$ cat src/rtl/frame_pack_writer.sv
// frame_pack_writer
//   Quantizes incoming 24-bit RGB pixels to 8-bit RGB332 form, packs four of
//   them into a 32-bit word, buffers the words in a small FIFO and writes them
//   out through a simple request/acknowledge memory port at consecutive word
//   addresses that wrap once per frame.
//
// Ports
//   clk         single clock, rising edge
//   rst         asynchronous reset, active low
//   pix_valid   rgb_in carries a pixel this cycle
//   rgb_in      pixel {R[23:16], G[15:8], B[7:0]}
//   sof         start-of-frame strobe: drops partial data, flushes, restarts at 0
//   mem_addr    word address of the pending write
//   mem_data    packed word of the pending write (pixel k in bits 8k+7:8k)
//   mem_we      write request, held until mem_ack
//   mem_ack     one-cycle acknowledge of the pending write
//   frame_done  one-cycle pulse after the last word of a frame is acknowledged
//   overflow    sticky: a packed word was dropped because the FIFO was full
module frame_pack_writer #(
    parameter int IMG_W      = 640,
    parameter int IMG_H      = 480,
    parameter int ADDR_W     = 17,
    parameter int FIFO_DEPTH = 16
) (
    input  logic              clk,
    input  logic              rst,
    input  logic              pix_valid,
    input  logic [23:0]       rgb_in,
    input  logic              sof,
    output logic [ADDR_W-1:0] mem_addr,
    output logic [31:0]       mem_data,
    output logic              mem_we,
    input  logic              mem_ack,
    output logic              frame_done,
    output logic              overflow
);

    localparam int                PTR_W     = $clog2(FIFO_DEPTH);
    localparam int                WORDS     = IMG_W * IMG_H / 4;
    localparam logic [ADDR_W-1:0] LAST_ADDR = ADDR_W'(WORDS - 1);
    localparam logic [PTR_W:0]    FULL_CNT  = (PTR_W + 1)'(FIFO_DEPTH);

    typedef enum logic {IDLE, REQ} state_t;

    state_t            state_q, state_d;
    logic              load;
    logic              pop;

    logic [1:0]        pack_cnt;
    logic [23:0]       pack_word;
    logic [7:0]        pix_q;
    logic              push;
    logic              push_ok;
    logic [31:0]       push_word;

    logic [31:0]       fifo_mem [FIFO_DEPTH];
    logic [PTR_W-1:0]  wr_ptr, rd_ptr;
    logic [PTR_W:0]    fifo_cnt;
    logic              fifo_full, fifo_empty;

    // RGB332: top three bits of red and green, top two of blue.
    assign pix_q     = {rgb_in[23:21], rgb_in[15:13], rgb_in[7:6]};

    // The fourth pixel completes the word directly from the input; it never
    // sits in pack_word. A pixel arriving with sof always starts a new group.
    assign push      = pix_valid && !sof && (pack_cnt == 2'd3);
    assign push_word = {pix_q, pack_word};

    assign fifo_full  = (fifo_cnt == FULL_CNT);
    assign fifo_empty = (fifo_cnt == '0);
    // A pop in the same cycle frees the slot, so a push into a full FIFO is
    // still accepted then.
    assign push_ok    = push && (!fifo_full || pop);

    // ------------------------------------------------------------------
    // Pixel packer
    // ------------------------------------------------------------------
    // NOTE: state registers use non-blocking assignments so every flop
    // samples pre-edge values regardless of process evaluation order.
    always_ff @(posedge clk or negedge rst) begin
        if (!rst) begin
            pack_cnt  <= 2'd0;
            pack_word <= 24'd0;
        end else if (sof) begin
            if (pix_valid) begin
                pack_cnt        <= 2'd1;
                pack_word[7:0]  <= pix_q;
            end else begin
                pack_cnt        <= 2'd0;
            end
        end else if (pix_valid) begin
            case (pack_cnt)
                2'd0:    pack_word[7:0]   <= pix_q;
                2'd1:    pack_word[15:8]  <= pix_q;
                2'd2:    pack_word[23:16] <= pix_q;
                default: ;
            endcase
            pack_cnt <= pack_cnt + 2'd1;
        end
    end

    // ------------------------------------------------------------------
    // Word FIFO
    // ------------------------------------------------------------------
    always_ff @(posedge clk or negedge rst) begin
        if (!rst) begin
            wr_ptr   <= '0;
            rd_ptr   <= '0;
            fifo_cnt <= '0;
            overflow <= 1'b0;
        end else if (sof) begin
            wr_ptr   <= '0;
            rd_ptr   <= '0;
            fifo_cnt <= '0;
            overflow <= 1'b0;
        end else begin
            if (push_ok) wr_ptr <= wr_ptr + PTR_W'(1);
            if (pop)     rd_ptr <= rd_ptr + PTR_W'(1);
            case ({push_ok, pop})
                2'b10:   fifo_cnt <= fifo_cnt + (PTR_W + 1)'(1);
                2'b01:   fifo_cnt <= fifo_cnt - (PTR_W + 1)'(1);
                default: ;
            endcase
            if (push && !push_ok) overflow <= 1'b1;
        end
    end

    // NOTE: storage has no reset; the pointers and count define which
    // entries are meaningful, so stale contents are never observed.
    always_ff @(posedge clk) begin
        if (push_ok) fifo_mem[wr_ptr] <= push_word;
    end

    // ------------------------------------------------------------------
    // Write FSM
    // ------------------------------------------------------------------
    always_ff @(posedge clk or negedge rst) begin
        if (!rst) state_q <= IDLE;
        else      state_q <= state_d;
    end

    // NOTE: every combinational output gets a default first so no path
    // through the case leaves it unassigned (which would infer a latch).
    always_comb begin
        state_d = state_q;
        load    = 1'b0;
        mem_we  = (state_q == REQ);
        case (state_q)
            IDLE: if (!fifo_empty) begin
                state_d = REQ;
                load    = 1'b1;
            end
            REQ:  if (mem_ack) state_d = IDLE;
            default: state_d = IDLE;
        endcase
        if (sof) begin
            state_d = IDLE;
            load    = 1'b0;
        end
    end

    // Acknowledges only count while a write is pending and no sof restarts
    // the frame.
    assign pop = mem_we && mem_ack && !sof;

    // ------------------------------------------------------------------
    // Memory-side datapath
    // ------------------------------------------------------------------
    always_ff @(posedge clk or negedge rst) begin
        if (!rst) begin
            mem_addr   <= '0;
            mem_data   <= 32'd0;
            frame_done <= 1'b0;
        end else begin
            frame_done <= 1'b0;
            if (sof) begin
                mem_addr <= '0;
            end else begin
                if (load) mem_data <= fifo_mem[rd_ptr];
                if (pop) begin
                    if (mem_addr == LAST_ADDR) begin
                        mem_addr   <= '0;
                        frame_done <= 1'b1;
                    end else begin
                        mem_addr   <= mem_addr + ADDR_W'(1);
                    end
                end
            end
        end
    end

endmodule

$ cat config.mk
export PLATFORM = asap7
export DESIGN_NAME = frame_pack_writer
export DESIGN_NICKNAME = d
export VERILOG_FILES = /design/src/rtl/frame_pack_writer.sv
export SDC_FILE = /design/constraint.sdc
export NUM_CORES = 1
export LEC_CHECK = 0
export ABC_CLOCK_PERIOD_IN_PS = 352
export BUFFER_PORTS_ARGS = -buffer_cell BUFx3_ASAP7_75t_R
export CORE_MARGIN = 1
export CORE_UTILIZATION = 40
export CORNER = BC
export CTS_BUF_LIST = BUFx4_ASAP7_75t_R BUFx8_ASAP7_75t_R
export DETAILED_ROUTE_END_ITERATION = 6
export HOLD_SLACK_MARGIN = 2.0
export SLEW_MARGIN = 20
export SYNTH_ARGS = -nofsm -noshare
export SYNTH_HDL_FRONTEND = slang
export SYNTH_SLANG_ARGS = --single-unit
$ cat constraint.sdc
# times in ps, capacitances in fF
create_clock -name clk -period 352 [get_ports clk]
set_input_delay 52.8 -clock clk [delete_from_list [all_inputs] [get_ports clk]]
set_output_delay 52.8 -clock clk [all_outputs]
set_load 2 [all_outputs]
**Word-level counts from Yosys, hierarchy flattened**

Memory sizes are Yosys's and may differ from the RTL's. A register that Yosys moved wholly into a read port is not among the register bits.
Index checks and enable logic that the tools add are counted.

- Flip-flop bits (word level): 59
- Latch bits: 0
- Bits in writable memories: 512
- ROM bits: 0
- Input bits: 29
- Output and inout port bits: 52
- Word-level logic and storage cells: 79
- Memories: 1

Memories:

| memory | words | bits a word | rd ports | clocked after Yosys merged registers in | wr ports | RTL line | text |
|---|---|---|---|---|---|---|---|
| fifo_mem | 16 | 32 | 1 | 1 | 1 | 56 | `logic [31:0] fifo_mem [FIFO_DEPTH];` |

- Add/subtract/negate cells: 6
- $mul: 0
- Div/mod/pow operators: 0
- Magnitude comparators: 0
- Equality and inequality tests: 7
- Shift-type cells: 0
- Mux-type cells: 29
- Bitwise logic cells: 2
- Reduce and logical (&&, ||, !) cells: 23

Operators by type and width:

| kind | count |
|---|---|
| 17-bit 2-to-1 mux | 3 |
| 8-bit 2-to-1 mux | 4 |
| 17-bit by 1-bit adder with 17-bit output, second input constant | 1 |
| 17-bit equality test, second input constant | 1 |
| 4-bit 2-to-1 mux | 4 |
| 1-bit 2-to-1 mux | 13 |
| 5-bit case mux with 2 select lines | 1 |
| 2-bit nonzero test | 5 |
| 4-bit by 1-bit adder with 4-bit output, second input constant | 2 |
| 2-bit equality test, second input constant | 3 |
| 1-bit logical AND | 6 |
| 3-bit AND reduction | 2 |
| 5-bit by 1-bit adder with 5-bit output, second input constant | 1 |
| 5-bit equality test, second input constant | 1 |
| 5-bit logical NOT | 1 |
| 5-bit 2-to-1 mux | 1 |
| 5-bit by 1-bit subtractor with 5-bit output, second input constant | 1 |
| 2-bit by 1-bit equality test with 1-bit output, second input constant | 2 |
| 1-bit logical NOT | 4 |
| 2-bit 2-to-1 mux | 2 |
| 2-bit AND reduction | 2 |
| 3-bit nonzero test | 1 |
| 2-bit by 1-bit adder with 2-bit output, second input constant | 1 |
| 2-bit logical NOT | 1 |
| 3 further kinds | 4 |

**Logic depth before layout (Yosys ltp)**

Gate-level depths: netlist (run 1).

- Word-level depth: 8
- Mapped depth: 12
- Gate-level depth less buffers: 10

**Worst setup path before layout (run 1)**

Ideal clock, no wire load.

- Kind: input to register
- Start: in sof
- End: reg fifo_cnt[3]
- Setup time: 14.6 ps
- Arrival time: 277.3 ps
- Data required time: 337.4 ps
- Setup slack: 60.0 ps
- Cell stages on the path: 11
- Path buffers: 2
- Cell sequence: BUFx4f OR4x1 BUFx2 AND2x2 FAx1 INVx1 FAx1 INVx1 OR3x1 AOI21x1 OA21x2

- Longest elaborated chain between the ends: 7
- Elaborated cells between the ends (all ways): 11
- Those cells by class: eq/ne (2); mux (2); reduce/logical (7)

Ends and longest elaborated chain:

| item | RTL line | text |
|---|---|---|
| from (decl) | 29 | `input logic sof,` |
| 1-bit logical NOT | 66, 164 |  |
| 1-bit logical AND, on equally long branches | 66, 164 |  |
| 1-bit logical AND / 1-bit logical OR (equally long branches) | 66, 73 |  |
| 1-bit logical AND | 73 | `assign push_ok = push && (!fifo_full \|\| pop);` |
| 2-bit by 1-bit equality test with 1-bit output / 2-bit equality test (equally long branches) | 119 | `case ({push_ok, pop})` |
| 5-bit case mux with 2 select lines | 119 |  |
| 5-bit 2-to-1 mux | 111 | `end else if (sof) begin` |
| to (signal assigned) | 120 | `2'b10: fifo_cnt <= fifo_cnt + (PTR_W + 1)'(1);` |
| to (signal assigned) | 121 | `2'b01: fifo_cnt <= fifo_cnt - (PTR_W + 1)'(1);` |
| to (decl) | 58 | `logic [PTR_W:0] fifo_cnt;` |

Parallel ways exist; a longest one is shown, timed or not.
A chain may end at the register's enable or synchronous reset.

**Final worst setup path (run 1)**

- Start: reg state_q, in the netlist mem_we
- End: mem fifo_mem[15][27]

- Longest elaborated chain between the ends: 6

Ends and longest elaborated chain:

| item | RTL line | text |
|---|---|---|
| from (decl) | 45 | `state_t state_q, state_d;` |
| from (signal assigned) | 139 | `else state_q <= state_d;` |
| 1-bit logical AND (2 in a row) | 164 | `assign pop = mem_we && mem_ack && !sof;` |
| 1-bit logical OR | 73 |  |
| 1-bit logical AND | 73 |  |
| 1-bit 2-to-1 mux | 131 | `if (push_ok) fifo_mem[wr_ptr] <= push_word;` |
| 1-bit 2-to-1 mux (implied by the code) | 131 |  |
| to (decl) | 56 |  |

No other way between the ends.

==> reports/qor.csv, run 1 <==
metric,value,unit
status,finished clean,
slew at the pin with the worst max-slew slack,180,ps
Vias/cell,8.20,
yosys warns,1,
list of cells traversed by the critical path,INVx3 -> AND3x1 -> BUFx3 -> OA211x2 -> BUFx6f -> AND2x2 -> AO21x1,
HPWL after DPL,6440,um
Setup crit start,mem_we,
final-report max-slew violation count,0,
wire length of the first global-routing pass,15100,um
remaining design rule violation count,0,
synthesized instance count,3058,
critical path's slowest cell,DFFASRHQNx1_ASAP7_75t_R,
Clock transition at path regs,12,ps
Syn Std Cell Area,418,um^2
post-synthesis cell type with the largest combined area,DFFHQNx1_ASAP7_75t_R,
share of synthesized area occupied by flip-flops and latches,44.0,%
Routed wire per std cell,3.02,um
Core ar.,1040,um^2
max incr delay on CP,65,ps
Non-Filler Instances,3416,
clock tree skew after final layout,5.07,ps
leakage power summed over all cells,303,nW
Power per Cell Area,15300,nW/um^2
Detail Route M3 WL,5010,um
relative slew slack,43.6,%
antenna diode instance count,0,
count of fill cells added during filler insertion,4798,
num rows,119,
top area cells in the synthesized netlist,"DFFHQNx1_ASAP7_75t_R, AOI21x1_ASAP7_75t_R, AND2x2_ASAP7_75t_R, DFFASRHQNx1_ASAP7_75t_R, AO21x1_ASAP7_75t_R",
Die Ht,34.3,um
fraction of synthesis flops using an asynchronous set or reset pin,15.1,%
data required time of the critical path,413,ps
via count,27996,
routed length on M2,4080,um
number of top-level design ports,81,
worst path arrival time,358,ps
final critical path time including I/O delays and setup,297,ps
Startpoint Class,flip-flop,
starting DRC count in detailed routing,583,
number of storage elements in the synthesis netlist,603,
count of H-tree levels built during CTS,3,
total clock buffers created by CTS,72,
layout net count,3100,
buffers plus inverters on the worst setup path,3,
remaining number of nets flagged by the antenna check after routing,0,
Max Fclk,3360,MHz
number of placed instances with taps included,3290,
global route overflow,0,
final setup vio count,0,
initial core utilization,40.3,%
start of the worst register-to-register path,mem_we,
clock tree from TritonCTS,built,
area overhead of the layout relative to synthesis,5.32,%
"Avg Cell Area, Syn",0.137,um^2
worst-skew pair later-pin latency,70,ps
vias in the first global route,25400,
Die W,34.3,um
Max IR drop VDD,5.86,mV
worst min-delay path class,in -> async,
"Top FF cell, synth",DFFHQNx1_ASAP7_75t_R,
largest driver fanout on the critical path,25,
IO Port Bufs,64,
type of the worst setup path,reg -> reg,
Synth top area share,35.7,%
critical path capture point type,flip-flop,
"Setup Fix Bufs, Post-CTS",0,
kind of cell adding the most delay to the critical path,buffers and inverters,
sinks on the clock net,603,
TritonRoute pass-1 iters,5,
post-route fraction of the period consumed by the critical path,84.4,%
largest net degree at the start of global routing,85,
Total Die Area,1180,um^2
buffer depth of the longest clock path,3,
wire length on M4,1020,um
CTS Root Cell,BUFx8_ASAP7_75t_R,
setup repair after global routing missed its margin,no,
Fin. Hold Viols,0,
Fin Setup TNS,0,ps
placer congestion estimate,0.558,
count of maximum capacitance violations,0,
number of distinct standard cells referenced by the synthesized netlist,41,
all-layer global routing usage,10.3,%
wire length reported by the detailed router,10300,um
fraction of final layout cells sized beyond drive strength 1,35.4,%
power breakdown:
part / internal [mW] / total, mW / switching [mW] / leakage, nW
sequential: 2.82 / 3.18 / 0.357 / 76.6
clock: 1.30 / 2.24 / 0.940 / 15.6
combinational: 0.644 / 1.30 / 0.652 / 210
placed cells by master, fill, tap and decap left out, drive strengths merged, types with 46 or more instances in the layout:
master	Yosys	routed
TIEHI	1	91
AO221	46	46
AO21	242	242
INV	150	157
NAND2	202	202
DFFASRHQN	91	91
DFFHQN	512	512
OA21	170	170
BUF	302	265
AND2	494	494
AND3	61	61
OR3	74	74
OA211	100	100
AOI21	375	375
cells in the mapped netlist, drive strengths merged, types with 4 or more instances:
cell	instances
OR5	4
AOI21	375
AOI22	19
DFFASRHQN	91
AO211	15
OR3	74
OR4	30
OAI22	19
NOR2	44
INV	150
AOI221	6
OA21	170
AO221	46
AO21	242
AND5	9
AND3	61
NAND2	202
AO22	9
NAND3	9
XNOR2	5
BUF	302
AND2	494
DFFHQN	512
OR2	32
AND4	17
AO32	7
OAI21	8
OA211	100
registers in the layout, summed over array words and instances, names as in the netlist:
| signal | count |
|---|---|
| rd_ptr | 4 |
| pack_cnt | 2 |
| mem_data | 32 |
| mem_we | 1 |
| wr_ptr | 4 |
| frame_done | 1 |
| fifo_cnt | 5 |
| pack_word | 24 |
| overflow | 1 |
| fifo_mem | 512 |
| mem_addr | 17 |
area by class of cell:
cell class / count / area, um^2 / area share [%]
Inverter: 150 / 6.68 / 1.52
Clock buffer: 116 / 18.0 / 4.10
Multi-Input combinational cell: 2002 / 204 / 46.3
Tap cell: 298 / 8.69 / 1.97
Sequential cell: 603 / 184 / 41.8
Timing Repair Buffer: 149 / 14.6 / 3.31
Clock inverter: 7 / 0.467 / 0.106
Tie cell: 91 / 3.98 / 0.904
logic make-up after synthesis:
kind of cell               count (synthesis)  synth area share [%]
buffers and inverters                    452                  7.21
DFF                                      603                  44.0
and+or+nand+nor                          979                  21.3
adders and majority gates                  2                0.0977
other                                      1                0.0105
AOI/OAI and AO/OA                       1016                  27.2
xor gates and xnor gates                   5                 0.192
metal layers:
| metal | global-route usage (%) | part of all wire (%) | vias to the layer above |
|---|---|---|---|
| M5 | 1.73 | 2.1 | 0 |
| M7 | 0 | 0 | - |
| M4 | 2.62 | 9.9 | 167 |
| M6 | 0 | 0 | 0 |
| M2 | 24.7 | 40 | 15977 |
| M1 | - | - | 10271 |
| M3 | 21.2 | 48 | 1581 |
worst paths after layout:
check	end	slack (ps)	cells past startpoint
max	fifo_mem[15][27]	55	7
min	mem_data[1]	8	2
max reg2reg	fifo_mem[15][27]	55	7
min reg2reg	fifo_mem[10][22]	35	1
max in group asynchronous	mem_addr[8]	250	3
min in group clk	pack_word[8]	12	2
through the flow:
| step | cell area [um^2] | util, % | hold slack, ps | setup WS [ps] | total power, mW |
|---|---|---|---|---|---|
| 2_1_floorplan | 422 | - | 34.0 | 60.0 | 4.32 |
| 3_3_place_gp | 421 | 40.6 | 34.7 | 40.4 | 4.54 |
| 3_5_place_dp | 421 | 40.6 | 35.0 | 36.3 | 4.56 |
| 4_1_cts | 440 | 42.4 | 2.14 | 60.2 | 6.74 |
| 5_1_grt | 440 | 42.4 | 4.24 | 49.0 | 6.89 |
| 6_report | 440 | 42.4 | 7.63 | 54.8 | 6.72 |
repair_timing:
action                                  4_1_cts  5_1_grt
endpoints found under the setup margin        0        0
endpoints found under the hold margin        27        0
resized for setup                             0        0
hold buffers                                  3        0
Power figures use the tool's default switching activity.
==> run 2: changes to the inputs <==
--- a/config.mk
+++ b/config.mk
@@ -5,7 +5,8 @@
 export SDC_FILE = /design/constraint.sdc
 export NUM_CORES = 1
 export LEC_CHECK = 0
-export ABC_CLOCK_PERIOD_IN_PS = 352
+export ABC_AREA = 1
+export ABC_CLOCK_PERIOD_IN_PS = 310
 export BUFFER_PORTS_ARGS = -buffer_cell BUFx3_ASAP7_75t_R
 export CORE_MARGIN = 1
 export CORE_UTILIZATION = 40
==> constraint.sdc (replaced) <==
# times in ps, capacitances in fF
create_clock -name clk -period 310 [get_ports clk]
set_input_delay 46.5 -clock clk [delete_from_list [all_inputs] [get_ports clk]]
set_output_delay 46.5 -clock clk [all_outputs]
set_load 2 [all_outputs]
==> reports/qor.csv, run 2 <==
metric,value,unit,change
status,finished clean,,
capture instance of the worst register-to-register path,fifo_mem[3][21],,
data required time of the critical path,368,ps,-45 ps
type of the worst setup path,reg -> reg,,
IO Port Bufs,64,,unchanged
yosys warns,1,,unchanged
reg2reg setup slack,19,ps,-36 ps
worst path arrival time,349,ps,-9 ps
WHS Path Cells,2,,
final critical path time including I/O delays and setup,291,ps,-5.83 ps
slew at the pin with the worst max-slew slack,191,ps,+10.8 ps
post-synthesis cell type with the largest combined area,DFFHQNx1_ASAP7_75t_R,,
Total Die Area,1390,um^2,+18%
total clock buffers created by CTS,76,,+5.6%
largest net degree at the start of global routing,65,,-24%
number of distinct standard cells referenced by the synthesized netlist,31,,-24%
"Power, Total",7.96,mW,+19%
Syn Std Cell Area,498,um^2,+19%
worst min-delay path class,in -> reg,,
layout net count,3827,,+23%
CTS Root Cell,BUFx8_ASAP7_75t_R,,
worst-skew pair later-pin latency,71,ps,+2 ps
"Avg Cell Area, Syn",0.133,um^2,-2.6%
critical path capture point type,flip-flop,,
post-placement worst setup slack,10.1,ps,-26.2 ps
post-layout instance area,532,um^2,+21%
largest driver fanout on the critical path,10,,-60%
fraction of power spent switching nets,30.3,%,+1.3 points
Routed wire per std cell,2.53,um,-16%
HPWL after DPL,6460,um,+0.36%
Synth top area share,30.0,%,-5.7 points
"leading cell type in the layout, fill and taps excluded",AO21x1_ASAP7_75t_R,,
"most used cell, CP",NAND2x1_ASAP7_75t_R,,
top area cells in the synthesized netlist,"DFFHQNx1_ASAP7_75t_R, NAND3x1_ASAP7_75t_R, AO21x1_ASAP7_75t_R, NAND2x1_ASAP7_75t_R, DFFASRHQNx1_ASAP7_75t_R",,
Power per Cell Area,15000,nW/um^2,-2.0%
num rows,130,,+9.2%
most frequent cell after synthesis,AO21x1_ASAP7_75t_R,,
placer congestion estimate,0.543,,-2.7%
initial core utilization,40.3,%,about the same
clock tree skew after final layout,5.02,ps,-0.0540 ps
Vias/cell,7.61,,-7.1%
area overhead of the layout relative to synthesis,6.89,%,
hold path endpoint,pack_word[3],,
register with the most flip-flops,fifo_mem,,
final-report max-slew violation count,0,,unchanged
Die Ht,37.3,um,+8.6%
Die W,37.3,um,+8.6%
Fin Setup TNS,0,ps,unchanged
Max IR drop VDD,4.03,mV,-31%
most frequent cells after synthesis,"AO21x1_ASAP7_75t_R, NAND2x1_ASAP7_75t_R, NAND3x1_ASAP7_75t_R, DFFHQNx1_ASAP7_75t_R, BUFx2_ASAP7_75t_R",,
share of synthesized area occupied by flip-flops and latches,36.9,%,-7.1 points
fraction of synthesis flops using an asynchronous set or reset pin,15.1,%,unchanged
start of the worst register-to-register path,pack_cnt[0],,
worst reg2reg path depth,9,,+2
max reg flops,512,,unchanged
Fin. Hold Viols,0,,unchanged
number of storage elements in the synthesis netlist,603,,unchanged
kind of cell adding the most delay to the critical path,simple AND/OR/NAND/NOR gates,,
via count,31822,,+14%
"top library cells by usage in the layout, fill and taps aside","AO21x1_ASAP7_75t_R, NAND2x1_ASAP7_75t_R, NAND3x1_ASAP7_75t_R",,
fraction of final layout cells sized beyond drive strength 1,12.9,%,-22 points
starting DRC count in detailed routing,578,,-0.86%
Clock transition at path regs,12,ps,about the same
"Top FF cell, synth",DFFHQNx1_ASAP7_75t_R,,
clock tree from TritonCTS,built,,
TritonRoute pass-1 iters,4,,-1
count of H-tree levels built during CTS,3,,unchanged
remaining design rule violation count,0,,unchanged
wire length of the first global-routing pass,16200,um,+6.8%
synthesized instance count,3741,,+22%
placement-stage cell area,511,um^2,+21%
proportion of power drawn by the clock network,34.8,%,+1.5 points
global route overflow,0,,unchanged
max incr delay on CP,53,ps,-12 ps
Core ar.,1240,um^2,+19%
number of top-level design ports,81,,unchanged
post-route fraction of the period consumed by the critical path,94.0,%,+9.6 points
buffer depth of the longest clock path,3,,unchanged
remaining number of nets flagged by the antenna check after routing,0,,unchanged
setup repair after global routing missed its margin,no,,
registers with the most flip-flops,"fifo_mem: 512 flops, mem_data: 32 flops, pack_word: 24 flops",,
leakage power summed over all cells,362,nW,+20%
Switching Power,2.41,mW,+24%
wire length reported by the detailed router,10600,um,+2.4%
Max Fclk,3430,MHz,+2.0%
count of maximum capacitance violations,0,,unchanged
Hold Crit Start,rgb_in[14],,
list of cells traversed by the critical path,NOR2x1 -> NAND2x1 -> INVx1 -> OAI21x1 -> NOR2x2 -> NAND2x2 -> BUFx6f -> NAND2x1 -> NAND2x1,,
fraction of power consumed by sequential logic,42.4,%,-5.0 points
critical path's slowest cell,DFFASRHQNx1_ASAP7_75t_R,,
relative slew slack,40.3,%,-3.4 points
final setup vio count,0,,unchanged
vias in the first global route,28610,,+13%
all-layer global routing usage,9.06,%,-1.3 points
Startpoint Class,flip-flop,,
buffers plus inverters on the worst setup path,2,,-1
Int Power,5.55,mW,+16%
sinks on the clock net,603,,unchanged
fraction of power consumed by combinational cells,22.8,%,+3.5 points
antenna diode instance count,0,,unchanged
final critical-path setup slack,18.6,ps,-36.2 ps
## run 2: cell count changes after synthesis, sizes merged, moves of 65 or more
| cell | before | now |
|---|---|---|
| OA21 | 170 | 44 |
| AO21 | 242 | 708 |
| OAI21 | 8 | 117 |
| BUF | 302 | 367 |
| OA211 | 100 | 0 |
| NOR2 | 44 | 187 |
| NAND3 | 9 | 547 |
| NAND2 | 202 | 685 |
| AND2 | 494 | 42 |
| OR3 | 74 | 2 |
| AOI21 | 375 | 176 |
## run 2: cell type report
| cell class | instances | area (um^2) |
|---|---|---|
| clock buffer | 130 | 20.4 |
| tie | 91 | 3.98 |
| multi-input combinational | 2566 | 278 |
| clock inverter | 7 | 0.394 |
| sequential | 603 | 184 |
| timing repair buffer | 254 | 26.7 |
| fill | 5942 | 704 |
| tap | 326 | 9.51 |
| inverter | 204 | 9.05 |
## run 2: logic make-up after synthesis
kind of cell,Yosys count,share of synthesized area [%]
AOI/OAI and AO/OA,1075,21.3
buffers and inverters,571,7.29
other,1,0.00878
and+or+nand+nor,1484,34.2
adders and majority gates,2,0.0820
DFF,603,36.9
xor gates and xnor gates,5,0.161
## run 2: layer usage
layer	track usage, %	share of wire [%]	wire length, um	vias up
M3	18.3	49	5200	1098
M6	0	0	0	0
M2	22.7	43	4540	18126
M7	0	0	0	-
M1	-	-	-	12428
M4	1.59	6.3	663	170
M5	1.44	1.7	177	0
## run 2: stage by stage
step                util, %  std cells  hold slack (ps)
finish                 43.1       4181             10.6
floorplan                 -       3831             29.6
detailed placement     41.4       4039             41.7
global placement       41.4       4039             41.5
CTS                    43.1       4181             4.29
global route           43.1       4181             3.46
## run 2: power by group through the flow
| stage | Sequential (mW) | Clock (mW) | Combinational (mW) |
|---|---|---|---|
| finish | 3.37 | 2.77 | 1.82 |
| global route | 3.39 | 2.90 | 1.90 |
| CTS | 3.37 | 2.80 | 1.82 |
| detailed placement | 3.46 | 0 | 1.82 |
| global placement | 3.46 | 0 | 1.81 |
| floorplan | 3.43 | 0 | 1.55 |
## run 2: worst max-delay path by stage
stage / startpoint / to / cells after the start
global placement: sof / fifo_mem[3][29] / 10
floorplan: mem_we / fifo_cnt[3] / 11
CTS: pack_cnt[0] / fifo_mem[3][21] / 9
global route: pack_cnt[0] / fifo_mem[3][21] / 9
detailed placement: sof / fifo_mem[3][29] / 10
finish: pack_cnt[0] / fifo_mem[3][21] / 9
## run 2: worst register-to-register path: cells and delay by family (launching register included)
family	cells	stage delay [ps]
AND/OR/NAND/NOR	6	150
buffers and inverters	2	51
flip-flops	1	53
AO/OA/AOI/OAI	1	25
## run 2: timing repair
action / CTS / global route
setup buffers: 0 / 0
gates resized for setup: 0 / 0
hold endpoints to repair: 15 / 0
hold buffers: 5 / 0
